This design was run with a modified .lib file in place of the original IHP SG13G2 PDK's. Gate delays, capacitances and power were changed (see the excerpt below), so these are not the results of the original IHP SG13G2. The PDK's .lef, .gds and wire RC files are unchanged.

### config.mk
export PLATFORM = ihp-sg13g2
export DESIGN_NAME = dmem_arbiter
export DESIGN_NICKNAME = d
export VERILOG_FILES = /design/src/rtl/dmem_arbiter.sv
export SDC_FILE = /design/constraint.sdc
export NUM_CORES = 1
export LEC_CHECK = 0
export BUFFER_PORTS_ARGS = -buffer_cell sg13g2_buf_2
export CORE_UTILIZATION = 44
export CTS_CLUSTER_DIAMETER = 200
export DETAILED_ROUTE_END_ITERATION = 10
export GPL_ROUTABILITY_DRIVEN = 0
export LIB_FILES = /design/modified/sg13g2_stdcell_typ_1p20V_25C.lib
export PLACE_DENSITY = 0.82
export SKIP_LAST_GASP = 1
export SLEW_MARGIN = 20
export SYNTH_ARGS = -nofsm -noshare
export SYNTH_HDL_FRONTEND = slang
export SYNTH_SLANG_ARGS = --single-unit
### constraint.sdc
create_clock -name clk -period 3 [get_ports clk]
set_clock_uncertainty 0.15 [all_clocks]
set_input_delay 0.9 -clock clk [delete_from_list [all_inputs] [get_ports clk]]
set_output_delay 0.9 -clock clk [all_outputs]
set_load 0.03 [all_outputs]
### src/rtl/dmem_arbiter.sv
// dmem_arbiter: round-robin arbiter sharing one single-port synchronous data memory between two requesters
module dmem_arbiter #(
  parameter int ADDR_W = 8,
  parameter int DATA_W = 16
) (
  input  logic              clk,
  input  logic              rst,
  input  logic              r0_req,
  input  logic              r0_we,
  input  logic [ADDR_W-1:0] r0_addr,
  input  logic [DATA_W-1:0] r0_wdata,
  output logic              r0_ack,
  output logic [DATA_W-1:0] r0_rdata,
  input  logic              r1_req,
  input  logic              r1_we,
  input  logic [ADDR_W-1:0] r1_addr,
  input  logic [DATA_W-1:0] r1_wdata,
  output logic              r1_ack,
  output logic [DATA_W-1:0] r1_rdata,
  output logic              mem_en,
  output logic              mem_we,
  output logic [ADDR_W-1:0] mem_addr,
  output logic [DATA_W-1:0] mem_wdata,
  input  logic [DATA_W-1:0] mem_rdata
);
  typedef enum logic [1:0] {IDLE, ACCESS, RDWAIT} state_t;
  state_t state_q, state_d;
  logic sel_q, sel_d, last_q, last_d;
  logic mem_en_q, mem_en_d, mem_we_q, mem_we_d;
  logic [ADDR_W-1:0] mem_addr_q, mem_addr_d;
  logic [DATA_W-1:0] mem_wdata_q, mem_wdata_d;
  logic r0_ack_q, r0_ack_d, r1_ack_q, r1_ack_d;
  logic [DATA_W-1:0] r0_rdata_q, r0_rdata_d, r1_rdata_q, r1_rdata_d;
  logic e0, e1, gnt;
  // a port is masked during its own ack cycle so a held req is not re-granted with stale fields
  assign e0  = r0_req & ~r0_ack_q;
  assign e1  = r1_req & ~r1_ack_q;
  assign gnt = (e0 & e1) ? ~last_q : e1;
  always_comb begin
    state_d     = state_q;
    sel_d       = sel_q;
    last_d      = last_q;
    mem_en_d    = 1'b0;
    mem_we_d    = 1'b0;
    mem_addr_d  = mem_addr_q;
    mem_wdata_d = mem_wdata_q;
    r0_ack_d    = 1'b0;
    r1_ack_d    = 1'b0;
    r0_rdata_d  = r0_rdata_q;
    r1_rdata_d  = r1_rdata_q;
    case (state_q)
      IDLE: if (e0 | e1) begin
        sel_d       = gnt;
        last_d      = gnt;
        mem_en_d    = 1'b1;
        mem_we_d    = gnt ? r1_we : r0_we;
        mem_addr_d  = gnt ? r1_addr : r0_addr;
        mem_wdata_d = gnt ? r1_wdata : r0_wdata;
        state_d     = ACCESS;
      end
      ACCESS: begin
        r0_ack_d = mem_we_q & ~sel_q;
        r1_ack_d = mem_we_q & sel_q;
        state_d  = mem_we_q ? IDLE : RDWAIT;
      end
      RDWAIT: begin
        r0_ack_d   = ~sel_q;
        r1_ack_d   = sel_q;
        r0_rdata_d = sel_q ? r0_rdata_q : mem_rdata;
        r1_rdata_d = sel_q ? mem_rdata : r1_rdata_q;
        state_d    = IDLE;
      end
      default: state_d = IDLE;
    endcase
  end
  always_ff @(posedge clk or posedge rst) begin
    if (rst) begin
      state_q     <= IDLE;
      sel_q       <= 1'b0;
      last_q      <= 1'b1;
      mem_en_q    <= 1'b0;
      mem_we_q    <= 1'b0;
      mem_addr_q  <= '0;
      mem_wdata_q <= '0;
      r0_ack_q    <= 1'b0;
      r1_ack_q    <= 1'b0;
      r0_rdata_q  <= '0;
      r1_rdata_q  <= '0;
    end else begin
      state_q     <= state_d;
      sel_q       <= sel_d;
      last_q      <= last_d;
      mem_en_q    <= mem_en_d;
      mem_we_q    <= mem_we_d;
      mem_addr_q  <= mem_addr_d;
      mem_wdata_q <= mem_wdata_d;
      r0_ack_q    <= r0_ack_d;
      r1_ack_q    <= r1_ack_d;
      r0_rdata_q  <= r0_rdata_d;
      r1_rdata_q  <= r1_rdata_d;
    end
  end
  assign mem_en    = mem_en_q;
  assign mem_we    = mem_we_q;
  assign mem_addr  = mem_addr_q;
  assign mem_wdata = mem_wdata_q;
  assign r0_ack    = r0_ack_q;
  assign r1_ack    = r1_ack_q;
  assign r0_rdata  = r0_rdata_q;
  assign r1_rdata  = r1_rdata_q;
endmodule
### ihp-sg13g2_excerpts/config.mk
# Some lines of ihp-sg13g2/config.mk
# The design's config.mk overrides what is set with ?=.
export DONT_USE_CELLS += \
sg13g2_lgcp_1 \
sg13g2_sighold \
sg13g2_slgcp_1 \
sg13g2_dfrbp_2
export IO_PLACER_V ?= Metal2
export IO_PLACER_H ?= Metal3
export MIN_ROUTING_LAYER    ?= Metal2
export MAX_ROUTING_LAYER    ?= Metal5
### ihp-sg13g2_excerpts/tech.lef
# Some lines of ihp-sg13g2/lef/sg13g2_tech.lef
LAYER Metal1
  TYPE ROUTING ;
  DIRECTION HORIZONTAL ;
  PITCH 0.42 ;
  WIDTH 0.16 ;
END Metal1
LAYER Metal2
  TYPE ROUTING ;
  DIRECTION VERTICAL ;
  PITCH 0.48 ;
  WIDTH 0.20 ;
END Metal2
LAYER Metal3
  TYPE ROUTING ;
  DIRECTION HORIZONTAL ;
  PITCH 0.42 ;
  WIDTH 0.20 ;
END Metal3
LAYER Metal4
  TYPE ROUTING ;
  DIRECTION VERTICAL ;
  PITCH 0.48 ;
  WIDTH 0.20 ;
END Metal4
LAYER Metal5
  TYPE ROUTING ;
  DIRECTION HORIZONTAL ;
  PITCH 0.42 ;
  WIDTH 0.20 ;
END Metal5
# Some lines of ihp-sg13g2/lef/sg13g2_stdcell.lef
SITE CoreSite
  CLASS CORE ;
  SIZE 0.48 BY 3.78 ;
END CoreSite
### ihp-sg13g2_excerpts/setRC.tcl
# Some lines of ihp-sg13g2/setRC.tcl
# kohm/um and pF/um, for estimates until the routed wires are extracted.
set_layer_rc -layer Metal2 -resistance 2.53519E-03 -capacitance 1.69121E-04
set_layer_rc -layer Metal3 -resistance 1.54329E-03 -capacitance 1.82832E-04
set_layer_rc -layer Metal4 -resistance 6.31424E-04 -capacitance 1.66454E-04
set_layer_rc -layer Metal5 -resistance 6.84051E-04 -capacitance 8.57431E-05
set_wire_rc -signal -resistance 2.07259E-03 -capacitance 1.73072E-04
set_wire_rc -clock -resistance 2.48603E-03 -capacitance 1.44812E-04
### ihp-sg13g2_excerpts/modified/cells.lib
/* modified .lib (not the original values) */
/* Excerpt of the modified library that the flow read. It holds, for a selection of cell families,
   the type with the most instances after synthesis of the first run. Some cells of the worst setup
   path after layout of the first run are included. Some of that path's arcs have their delay table,
   with only the index points near the path's slews and loads. The other tables are samples, cut to
   their first index points. Everything else is left out. */
/* /design/modified/sg13g2_stdcell_typ_1p20V_25C.lib (modified) */
library (sg13g2_stdcell_typ_1p20V_25C) {
  delay_model : table_lookup;
  capacitive_load_unit (1,pf);
  leakage_power_unit : "1pW";
  time_unit : "1ns";
  voltage_unit : "1V";
  nom_voltage : 1.2;
  power_lut_template (POWER_7x7ds1) {
    variable_1 : input_transition_time;
    variable_2 : total_output_net_capacitance;
  }
  lu_table_template (TIMING_DELAY_7x7ds1) {
    variable_1 : input_net_transition;
    variable_2 : total_output_net_capacitance;
  }
  power_lut_template (passive_POWER_7x1ds1) {
    variable_1 : input_transition_time;
  }
  cell (sg13g2_a22oi_1) {
    area : 10.8486;
    cell_leakage_power : 134.699;
    pin (Y) {
      direction : "output";
      function : "!((A1*A2)+(B1*B2))";
      max_capacitance : 0.3;
      timing () {
        related_pin : "A1";
        timing_sense : negative_unate;
        timing_type : combinational;
        cell_rise (TIMING_DELAY_7x7ds1) {
          index_1 ("0.0186, 0.0966, 0.174");
          index_2 ("0.001, 0.0234, 0.039");
          values ( \
            "0.0913873, 0.313579, 0.466002", \
            "0.138627, 0.369867, 0.52292", \
            "0.166719, 0.416719, 0.571141" \
          );
        }
      }
    }
    pin (A1) {
      direction : "input";
      capacitance : 0.00462438;
    }
    pin (A2) {
      direction : "input";
      capacitance : 0.00461258;
    }
    pin (B1) {
      direction : "input";
      capacitance : 0.00452643;
    }
    pin (B2) {
      direction : "input";
      capacitance : 0.00449293;
    }
  }
  cell (sg13g2_and3_1) {
    area : 12.7008;
    cell_leakage_power : 155.462;
    pin (X) {
      direction : "output";
      function : "(A*B*C)";
      max_capacitance : 0.3;
      timing () {
        related_pin : "A";
        timing_sense : positive_unate;
        timing_type : combinational;
        cell_rise (TIMING_DELAY_7x7ds1) {
          index_1 ("0.0186, 0.0966, 0.174");
          index_2 ("0.001, 0.0234, 0.039");
          values ( \
            "0.0881024, 0.162198, 0.205282", \
            "0.119266, 0.193862, 0.237228", \
            "0.141952, 0.218052, 0.261439" \
          );
        }
      }
    }
    pin (A) {
      direction : "input";
      capacitance : 0.00385429;
    }
    pin (B) {
      direction : "input";
      capacitance : 0.0038219;
    }
    pin (C) {
      direction : "input";
      capacitance : 0.00383417;
    }
  }
  cell (sg13g2_buf_2) {
    area : 9.072;
    cell_leakage_power : 245.086;
    pin (X) {
      direction : "output";
      function : "A";
      max_capacitance : 0.6;
      timing () {
        related_pin : "A";
        timing_sense : positive_unate;
        timing_type : combinational;
        cell_rise (TIMING_DELAY_7x7ds1) {
          index_1 ("0.0966, 0.174, 0.3294");
          index_2 ("0.001, 0.0468");
          values ( \
            "0.11221, 0.197668", \
            "0.14128, 0.228515", \
            "0.18335, 0.27566" \
          );
        }
      }
    }
    pin (A) {
      direction : "input";
      capacitance : 0.00340504;
    }
  }
  cell (sg13g2_dfrbpq_1) {
    area : 48.9888;
    cell_leakage_power : 607.514;
    pin (Q) {
      direction : "output";
      function : "IQ";
      max_capacitance : 0.3;
      timing () {
        related_pin : "CLK";
        timing_sense : non_unate;
        timing_type : rising_edge;
        cell_rise (TIMING_DELAY_7x7ds1) {
          index_1 ("0.0186, 0.0966");
          index_2 ("0.001, 0.0234, 0.039");
          values ( \
            "0.17038, 0.241496, 0.28871", \
            "0.211332, 0.283075, 0.330416" \
          );
        }
      }
    }
    pin (CLK) {
      direction : "input";
      capacitance : 0.00290816;
      internal_power () {
        rise_power (passive_POWER_7x1ds1) {
          index_1 ("0.0186, 0.0966, 0.174");
          values ( \
            "0.013698, 0.013219, 0.0132518" \
          );
        }
      }
    }
    pin (D) {
      direction : "input";
      capacitance : 0.0014906;
    }
    pin (RESET_B) {
      direction : "input";
      capacitance : 0.00534099;
    }
    ff (IQ,IQN) {
      clear : "RESET_B'";
      clocked_on : "CLK";
      next_state : "D";
    }
  }
  cell (sg13g2_inv_1) {
    area : 5.4432;
    cell_leakage_power : 74.3438;
    pin (Y) {
      direction : "output";
      function : "!(A)";
      max_capacitance : 0.3;
      timing () {
        related_pin : "A";
        timing_sense : negative_unate;
        timing_type : combinational;
        cell_rise (TIMING_DELAY_7x7ds1) {
          index_1 ("0.0186, 0.0966");
          index_2 ("0.001, 0.0234, 0.039");
          values ( \
            "0.034343, 0.141778, 0.213989", \
            "0.0665218, 0.212723, 0.287811" \
          );
        }
      }
    }
    pin (A) {
      direction : "input";
      capacitance : 0.00326889;
    }
  }
  cell (sg13g2_mux2_1) {
    area : 18.144;
    cell_leakage_power : 177.364;
    pin (X) {
      direction : "output";
      function : "(!S*A0)+(S*A1)";
      max_capacitance : 0.3;
      timing () {
        related_pin : "A0";
        timing_sense : positive_unate;
        timing_type : combinational;
        cell_rise (TIMING_DELAY_7x7ds1) {
          index_1 ("0.0186, 0.0966");
          index_2 ("0.001, 0.0234, 0.039");
          values ( \
            "0.0785401, 0.148746, 0.192875", \
            "0.113845, 0.184382, 0.228606" \
          );
        }
      }
      internal_power () {
        related_pin : "S";
        rise_power (POWER_7x7ds1) {
          index_1 ("0.0186, 0.0966");
          index_2 ("0.001, 0.0234, 0.039");
          values ( \
            "0.00662604, 0.00690388, 0.00692396", \
            "0.00655936, 0.00682311, 0.00686574" \
          );
        }
      }
    }
    pin (A0) {
      direction : "input";
      capacitance : 0.00305861;
    }
    pin (A1) {
      direction : "input";
      capacitance : 0.00317307;
    }
    pin (S) {
      direction : "input";
      capacitance : 0.00555534;
    }
  }
  cell (sg13g2_nand3_1) {
    area : 9.072;
    cell_leakage_power : 67.1323;
    pin (Y) {
      direction : "output";
      function : "!(A*B*C)";
      max_capacitance : 0.3;
      timing () {
        related_pin : "A";
        timing_sense : negative_unate;
        timing_type : combinational;
        cell_rise (TIMING_DELAY_7x7ds1) {
          index_1 ("0.0186, 0.0966, 0.174");
          index_2 ("0.001, 0.0234");
          values ( \
            "0.0281805, 0.0983259", \
            "0.0542236, 0.145605", \
            "0.0671468, 0.183175" \
          );
        }
      }
      internal_power () {
        related_pin : "C";
        rise_power (POWER_7x7ds1) {
          index_1 ("0.0186, 0.0966");
          index_2 ("0.001, 0.0234");
          values ( \
            "0.00235165, 0.00236357", \
            "0.00213936, 0.00225689" \
          );
        }
      }
    }
    pin (A) {
      direction : "input";
      capacitance : 0.00411807;
    }
    pin (B) {
      direction : "input";
      capacitance : 0.00430357;
    }
    pin (C) {
      direction : "input";
      capacitance : 0.00426021;
    }
  }
  cell (sg13g2_nor2b_1) {
    area : 9.072;
    cell_leakage_power : 152.402;
    pin (Y) {
      direction : "output";
      function : "!(A+!B_N)";
      max_capacitance : 0.3;
      timing () {
        related_pin : "A";
        timing_sense : negative_unate;
        timing_type : combinational;
        cell_rise (TIMING_DELAY_7x7ds1) {
          index_1 ("0.0186, 0.0966, 0.174");
          index_2 ("0.001, 0.0234");
          values ( \
            "0.0512169, 0.243728", \
            "0.0844684, 0.294872", \
            "0.102394, 0.343363" \
          );
        }
      }
    }
    pin (A) {
      direction : "input";
      capacitance : 0.00400517;
    }
    pin (B_N) {
      direction : "input";
      capacitance : 0.00310432;
    }
  }
  cell (sg13g2_o21ai_1) {
    area : 9.072;
    cell_leakage_power : 169.698;
    pin (Y) {
      direction : "output";
      function : "!((A1+A2)*B1)";
      max_capacitance : 0.3;
      timing () {
        related_pin : "A1";
        timing_sense : negative_unate;
        timing_type : combinational;
        cell_rise (TIMING_DELAY_7x7ds1) {
          index_1 ("0.0186, 0.0966, 0.174");
          index_2 ("0.001, 0.0234");
          values ( \
            "0.0735256, 0.24599", \
            "0.104883, 0.281635", \
            "0.125272, 0.312142" \
          );
        }
      }
    }
    pin (A1) {
      direction : "input";
      capacitance : 0.00431558;
    }
    pin (A2) {
      direction : "input";
      capacitance : 0.00427597;
    }
    pin (B1) {
      direction : "input";
      capacitance : 0.00410833;
    }
  }
}
The following results are with the modified .lib, not the original.
# After elaboration in Yosys (flattened, before gate mapping)
# Cells that the tools add are included.
[word_totals]
ff_bits = 64
input_bits = 70
output_inout_bits = 60
word_cells = 41
[op_classes]
eq_ne = 3
muxes = 13
n_bitwise = 10
reduce_logical = 4
[ops]
columns = ["op", "count"]
rows = [
  ["16-bit two-way mux", 1],
  ["8-bit two-way mux", 1],
  ["1-bit two-way mux", 6],
  ["2-bit AND reduction", 3],
  ["1-bit bitwise AND", 5],
  ["2-bit two-way mux", 2],
  ["1-bit NOT", 4],
  ["1-bit case mux with 2 select lines", 2],
  ["2-bit case mux with 2 select lines", 1],
  ["2-bit by 1-bit equality test with 1-bit output (second input constant)", 1],
  ["2-bit equality test (second input constant)", 1],
  ["2-bit logical NOT", 1],
  ["2-bit != test (second input constant)", 1],
  ["1-bit OR", 1],
]

# Longest topological paths before layout
# Gate-level depths: netlist of the first run.
[depth]
word_depth = 7
mapped_depth = 6
depth_no_buf = 4

# Worst setup path before layout of the first run
# No wires, ideal clock.
[synth_timing]
path_kind = "input port to flip-flop"
start = "input r0_req"
end = "register mem_wdata_q[11], in the netlist mem_wdata[11]"
setup_time_ps = 136
arrival_ps = 1800
t_required_ps = 2714
path_slack_ps = 914
stages = 5
n_path_buf = 1
path_cell_list = "nor2b_2 > a21oi_2 > buf_8 > nand3_1 > nand3_1"
[synth_via]
elab_chain_len = 4
word_cells_on_any_way = 6
cone_classes = "2 x mux; 3 x bitwise; 1 x reduce/logical"
[synth_rtl]
columns = ["item", "line", "source"]
rows = [
  ["start: declaration", "8", "input logic r0_req,"],
  ["1-bit bitwise AND *", "36", "assign e0 = r0_req & ~r0_ack_q;"],
  ["1-bit bitwise AND", "38", "assign gnt = (e0 & e1) ? ~last_q : e1;"],
  ["1-bit two-way mux", "38", ""],
  ["16-bit two-way mux", "58", "mem_wdata_d = gnt ? r1_wdata : r0_wdata;"],
  ["end signal: assignment", "96", "mem_wdata_q <= mem_wdata_d;"],
  ["end: declaration", "31", "logic [DATA_W-1:0] mem_wdata_q, mem_wdata_d;"],
]
# Every way passes the cells marked *; elsewhere a longest branch is shown, timed or not.
# A chain may end at the register's enable or synchronous reset.

# Worst setup path in the final report of the first run
[layout_timing]
start = "register r1_ack_q, in the netlist r1_ack"
end = "output r1_ack"
[layout_rtl]
columns = ["item", "line", "source"]
rows = [
  ["start: declaration", "32", "logic r0_ack_q, r0_ack_d, r1_ack_q, r1_ack_d;"],
  ["start signal: assignment", "98", "r1_ack_q <= r1_ack_d;"],
  ["end: declaration", "18", "output logic r1_ack,"],
]
# No word-level cell between the ends.

# The excerpt's cells in the synthesized netlist of the first run
[synth_cells_by_type]
columns = ["cell_type", "count", "total_area_um2"]
rows = [
  ["dfrbpq_1", 64, 3135.3],
  ["nand3_1", 48, 435.5],
  ["mux2_1", 32, 580.6],
  ["buf_2", 6, 54.4],
  ["nor2b_1", 5, 45.4],
  ["inv_1", 5, 27.2],
  ["a22oi_1", 2, 21.7],
  ["and3_1", 1, 12.7],
  ["o21ai_1", 1, 9.1],
  ["other types (13)", 66, 596.9],
  ["total", 230, 4918.8],
]

# Worst setup path after layout of the first run, arc by arc
# With extracted wires. A load is pins plus wire; the timer also models wire resistance, so a delay can differ from the table's value at that load.
[layout_launch]
path_kind = "flip-flop to output port"
launch_clock_arrival_ns = 0.4477
[layout_path_arcs]
columns = ["cell_type", "pins", "edges", "input_wire_delay_ns", "input_slew_ns", "fanout", "output_load_pF", "arc_delay_ns", "out_arrival_ns"]
rows = [
  ["dfrbpq_1", "CLK->Q", "rise->rise", 0.0000, 0.0418, 4, 0.0218, 0.2485, 0.6962],
  ["buf_2", "A->X", "rise->rise", 0.0002, 0.1042, 1, 0.0395, 0.1862, 0.8826],
]
[layout_capture]
arrival_ns = 0.8840
t_required_ns = 1.9500
path_slack_ns = 1.0660

The following results are with the modified .lib, not the original.
==> results of run 1 <==
## registers in the layout (all words and copies together), names as in the netlist
name       count
state_q        2
mem_wdata     16
mem_en         1
mem_we         1
r1_rdata      16
r1_ack         1
r0_ack         1
mem_addr       8
sel_q          1
r0_rdata      16
last_q         1
## cell families after synthesis
logic type | after synthesis | share of synthesized area
AO/OA/AOI/OAI | 6 | 0.0136
flip-flops | 64 | 0.637
AND/OR/NAND/NOR | 111 | 0.191
multiplexers | 32 | 0.118
buffers and inverters | 17 | 0.0398
## per-layer routing
| metal | track usage | wire length [um] | vias up |
|---|---|---|---|
| Metal3 | 0.112 | 4410 | 32 |
| Metal4 | 0 | 157 | 0 |
| Metal2 | 0.196 | 6160 | 958 |
| Metal5 | 0 | 0 | - |
| Metal1 | - | - | 1161 |
## metrics by stage
stage               hold WS [ns]  power [W]
floorplan                  0.234    0.00322
global placement           0.157    0.00368
detailed placement         0.162    0.00372
CTS                        0.175    0.00446
global route               0.205    0.00461
finish                     0.183    0.00442
## path summary, 6_finish.rpt
path	endpoint	slack, ns	startpoint
worst min-delay path	state_q[1]	0.18	mem_we
worst max register to register	mem_wdata[8]	1.36	state_q[0]
worst max-delay path	r1_ack	1.07	r1_ack
max in group asynchronous	mem_addr[0]	1.42	rst
min in group asynchronous	r1_rdata[15]	0.70	rst
worst min register to register	state_q[1]	0.18	mem_we
## cell type report
cell class / count / area (um^2)
Fill cell: 528 / 4220
Sequential cell: 64 / 3140
Multi-Input combinational cell: 149 / 1590
Timing Repair Buffer: 156 / 1370
Clock buffer: 17 / 392
Inverter: 5 / 29.0
## power by group
group / switching, W / internal (W) / total [W]
registers: 0.000168 / 0.00215 / 0.00232
logic: 0.000825 / 0.000542 / 0.00137
clock network: 0.000241 / 0.000495 / 0.000736
## cells in the mapped netlist (all sizes together)
| master | n |
|---|---|
| nand3b | 1 |
| nand3 | 48 |
| mux2 | 32 |
| a21oi | 2 |
| nor2 | 2 |
| buf | 12 |
| a22oi | 2 |
| nand2 | 49 |
| and2 | 1 |
| a21o | 1 |
| and3 | 1 |
| inv | 5 |
| nand2b | 1 |
| dfrbpq | 64 |
| o21ai | 1 |
| nor2b | 8 |
==> flow_summary_export.csv, run 1 <==
group,metric,value,unit
run_status,violations,"fanout limit",
floorplanning,fp.coreArea,10700,um^2
worst_setup_path,cp_cell_sequence,"buf_2",
place,dp_hpwl,8.82,mm
sta,drv_fanout,1,
cts,clock_sinks,64,
floorplanning,tap_cells,0,
sta,layout_setup_ws,1.07,ns
power,p_per_area,679,nW/um^2
place,post-place-cells,374,
cells_and_area,final_core_util,0.607,
cells_and_area,fin_cells,391,
run_status,status,"complete, but fails checks",
power,p_leak,326,nW
worst_setup_path,path_max_fanout,4,
cells_and_area,final_cell_mix,"buf_2 (130), dfrbpq_1 (64), nand2_1 (48), nand3_1 (48), mux2_1 (32)",
worst_setup_path,critPathKind,"reg -> out",
worst_setup_path,crit_buf_inv,1,
cells_and_area,insertedDiodeCount,0,
floorplanning,die-area,19800,um^2
cts,numCtsBuffers,17,
route,drt_iter0_drc,120,
worst_hold_path,hp-class,"reg -> reg",
worst_setup_path,cp.arrival,0.88,ns
power,ir_worst_vdd,5970,uV
synth,synth.distinct_cells,22,
place,dp_slack,0.631,ns
global_routing,antenna_found_initial,0,
cts,cts_tree,"built",
place,port_buffers,129,
sta,fmax,517,MHz
route,via_count,2151,
cts,clk_pin_slew,0.04,ns
route,drc,0,
cells_and_area,nNetsFinal,463,
synth,yosysWarnings,1,
sta,setup_viol,0,
floorplanning,num_rows,27,
place,post_dp_cell_area,6120,um^2
cells_and_area,drive_gt1_frac,0.394,
floorplanning,dieHeight,141,um
synth,syn_area_per_cell,21.4,um^2
sta,worstMarginPinSlew,0.476,ns
synth,synth_top_cell_by_area,"dfrbpq_1",
synth,synth_nets,300,
route,totalWireLength,10.7,mm
synth,synth_top_area_frac,0.637,
worst_setup_path,path_delay_family,"flip-flops",
cts,cts_root_buffer,"buf_4",
cells_and_area,layout_commonest_cell,"buf_2",
worst_setup_path,crit_path_start_kind,"register",
worst_setup_path,crit_cells,1,
route,detail_route.vias_per_cell,5.50,
job,drv_cap,0,
global_routing,grt_max_degree,17,
cells_and_area,finalInstanceArea,6510,um^2
worst_setup_path,r2r_cells,6,
sta,rsz0062_at_grt,"false",
global_routing,grt_pass1_wl,15.9,mm
sta,report.final.slew_viol_count,0,
sta,period_needed,1.93,ns
worst_hold_path,min_delay_path_depth,1,
synth,syn_inst,230,
worst_setup_path,slowest_stage,"dfrbpq_1",
route,antenna_left,0,
synth,synth-seq-cells,64,
sta,relSlewSlack,0.810,
floorplanning,die_x,141,um
global_routing,grt_pass1_vias,2348,
floorplanning,ios,130,
global_routing,overflow,0,
sta,period_share,0.645,
global_routing,track_usage,0.0747,
sta,report.final.hold_viol_count,0,
worst_setup_path,cp-end-kind,"output port",
sta,tns,0,ns
cts,clockBufferDepth,2,
synth,synth_area,4920,um^2
cts,ctsHoldBuffers,0,
worst_setup_path,max_stage_delay,0.25,ns
synth,synth_area_leaders,"dfrbpq_1 (64%), mux2_1 (12%), nand3_1 (8.9%)",
worst_setup_path,cp_data_required_time,1.95,ns
synth,ys_seq_area_frac,0.637,
cts,cts_resized,0,
cts,cts_setup_buffers,0,
cts,htree_levels,4,
route,wl_per_cell,27.4,um
route,first_pass_iters,4,
cts,clk_latency,0.45,ns
cells_and_area,syn2layout_area_growth,32.4,%
floorplanning,initial_core_util,0.458,
Power figures use the tool's default switching activity.
==> run 2, diff against run 1 <==
- ABC_AREA: not set -> 1
- CORE_UTILIZATION: 44 -> 49
- PLACE_DENSITY: 0.82 -> 0.85
- clock period: 3 -> 1.85 ns (I/O delays scaled with it)
The following results are with the modified .lib, not the original.
==> run 2 against run 1 <==
  * The flow still finishes with violations (fanout limit)
  * Synthesized area rose by 6.3%
  * Flip-flop and latch count did not move
  * First-iteration DRC count rose by 75%
  * Synthesized cell count rose by 47%
  * Cell area rose by 9.4%
  * Register-to-register slack got worse by 1.0 ns
  * Sequential share of layout area fell by 4.1 points
  * Critical path type unchanged
  * Global-route usage rose by 1.4 points
  * Combinational power rose by 72%
  * Largest cell class unchanged
==> flow_summary_export.csv, run 2 <==
group,metric,value,unit
synth,synth_top_cell_by_area,"dfrbpq_1",
floorplanning,fp.coreArea,10100,um^2
floorplanning,die_x,138,um
global_routing,grt_pass1_wl,18.7,mm
synth,synth-simple-area-share,0.282,
cells_and_area,syn2layout_area_growth,36.2,%
synth,synth.distinct_cells,13,
cells_and_area,fillCellCount,518,
synth,syn_inst,339,
route,dr_wl_metal4,419,um
sta,rsz0062_at_grt,"false",
cells_and_area,drive_gt1_frac,0.323,
synth,synth.most_common_cell,"nand2_1",
worst_hold_path,hp-class,"in -> reg",
cells_and_area,final_cell_mix,"nand2_1 (159), buf_2 (136), dfrbpq_1 (64)",
cts,clk_latency,0.45,ns
sta,tns,0,ns
worst_setup_path,r2r_setup_slack,0.32,ns
floorplanning,dieHeight,138,um
synth,synth_nets,409,
route,metal3WireLength,4.42,mm
sta,report.final.hold_viol_count,0,
run_status,status,"complete, but fails checks",
global_routing,grt_pass1_vias,2781,
worst_setup_path,slowest_stage,"dfrbpq_1",
power,ir_worst_vdd,28300,uV
global_routing,grt_max_degree,17,
synth,synth_compound_area_frac,0.0607,
route,via_count,2733,
job,drv_cap,0,
sta,drv_fanout,1,
synth,synthXorXnorAreaFrac,0,
worst_setup_path,critPathKind,"reg -> out",
sta,period_needed,1.60,ns
worst_setup_path,max_stage_delay,0.26,ns
synth,syn_area_per_cell,15.4,um^2
power,p_per_area,1020,nW/um^2
global_routing,grt_use_metal4,0,
route,totalWireLength,12.1,mm
cells_and_area,insertedDiodeCount,0,
cts,ctsHoldBuffers,0,
cells_and_area,nNetsFinal,586,
cts,cts_tree,"built",
worst_setup_path,path_delay_family,"flip-flops",
route,first_pass_iters,5,
synth,synth-seq-cells,64,
cts,numCtsBuffers,17,
worst_setup_path,cp_cell_sequence,"buf_2",
cts,htree_levels,4,
global_routing,grt-busiest-layer,"Metal2",
route,wl_per_cell,23.6,um
cts,cts_root_buffer,"buf_4",
power,p_leak,249,nW
cts,clock_sinks,64,
route,detail_route.vias_per_cell,5.32,
synth,dominantRegCellSynth,"dfrbpq_1",
cts,clockBufferDepth,2,
worst_setup_path,crit_path_start_kind,"register",
floorplanning,num_rows,26,
global_routing,track_usage,0.0886,
place,dp_hpwl,10.2,mm
sta,setup_viol,0,
place,port_buffers,129,
sta,worstMarginPinSlew,0.342,ns
route,antenna_left,0,
sta,relSlewSlack,0.863,
sta,period_share,0.865,
worst_setup_path,cp_data_required_time,1.14,ns
synth,synth_area_leaders,"dfrbpq_1 (60%), nand2_1 (22%), o21ai_1 (6.1%)",
worst_setup_path,path_max_fanout,4,
floorplanning,ios,130,
floorplanning,initial_core_util,0.518,
cells_and_area,final_core_util,0.706,
sta,report.final.slew_viol_count,0,
synth,synth_comb_area_leader,"simple AND/OR/NAND/NOR gates",
synth,yosysWarnings,1,
floorplanning,tap_cells,0,
worst_setup_path,cp-end-kind,"output port",
floorplanning,die-area,19100,um^2
sta,fmax,625,MHz
cells_and_area,layout_commonest_cell,"nand2_1",
global_routing,antenna_found_initial,0,
synth,synth_common_cells,"nand2_1 (159), dfrbpq_1 (64), o21ai_1 (35), nand3_1 (29), inv_1 (24)",
global_routing,grtUsagemetal2,0.260,
synth,synth_top_area_frac,0.600,
worst_setup_path,crit_buf_inv,1,
route,drt_iter0_drc,210,
cts,cts_setup_buffers,0,
run_status,violations,"fanout limit",
synth,ys_seq_area_frac,0.600,
cts,cts_resized,0,
worst_setup_path,cp.arrival,0.89,ns
route,drt-metal2-wl,7.27,mm
global_routing,grtUsagemetal3,0.114,
route,drc,0,
cts,clk_pin_slew,0.04,ns
synth,synth_area,5230,um^2
cells_and_area,seq_area,3140,um^2
synth,synthMuxAreaShare,0,
cells_and_area,multi_input_area,1790,um^2
global_routing,overflow,0,
[run 2: changes by cell type after synthesis, sizes merged, moves of 2 or more]
cell	previous run	this run
nand3	48	29
mux2	32	0
buf	12	20
inv	5	26
o21ai	1	35
nand4	0	2
nor2b	8	0
a21oi	2	0
a22oi	2	0
nand2	49	160
[run 2: final timing paths]
path,startpoint,end,cells past startpoint
worst max-delay path,mem_we,mem_we,1
worst min-delay path,r0_we,mem_we,3
worst max register to register,state_q[0],r0_rdata[13],6
worst min register to register,r0_rdata[12],r0_rdata[12],2
max in group asynchronous,rst,mem_wdata[7],4
min in group asynchronous,rst,r0_rdata[5],2
[run 2: metal layers]
layer   vias up  share of wire
Metal2     1204           0.60
Metal5        -              0
Metal3       67           0.37
Metal1     1462              -
Metal4        0          0.035
[run 2: per-stage QoR]
stage / area (um^2) / instances / hold slack (ns) / total power, W / worst slack (ns)
finish: 7120 / 514 / 0.162 / 0.00728 / 0.250
detailed placement: 6730 / 497 / 0.173 / 0.00613 / 0.00577
floorplan: 5230 / 339 / 0.158 / 0.00507 / 0.175
global route: 7120 / 514 / 0.150 / 0.00760 / 0.165
CTS: 7120 / 514 / 0.151 / 0.00733 / 0.231
global placement: 6730 / 497 / 0.169 / 0.00605 / 0.0398
[run 2: report_power, final]
group	total, W	internal [W]	switching [W]
logic	0.00236	0.000866	0.00149
clock network	0.00120	0.000802	0.000394
registers	0.00373	0.00345	0.000275
total	0.00728	0.00512	0.00216
[run 2: cell type report]
cell class                 count  share of cell area
timing repair buffer         178               0.232
inverter                      26              0.0211
sequential                    64               0.440
clock buffer                  17              0.0550
multi-input combinational    229               0.252
[run 2: cell families after synthesis]
family / Yosys count
DFF: 64
and+or+nand+nor: 194
buffers and inverters: 46
AOI/OAI and AO/OA: 35
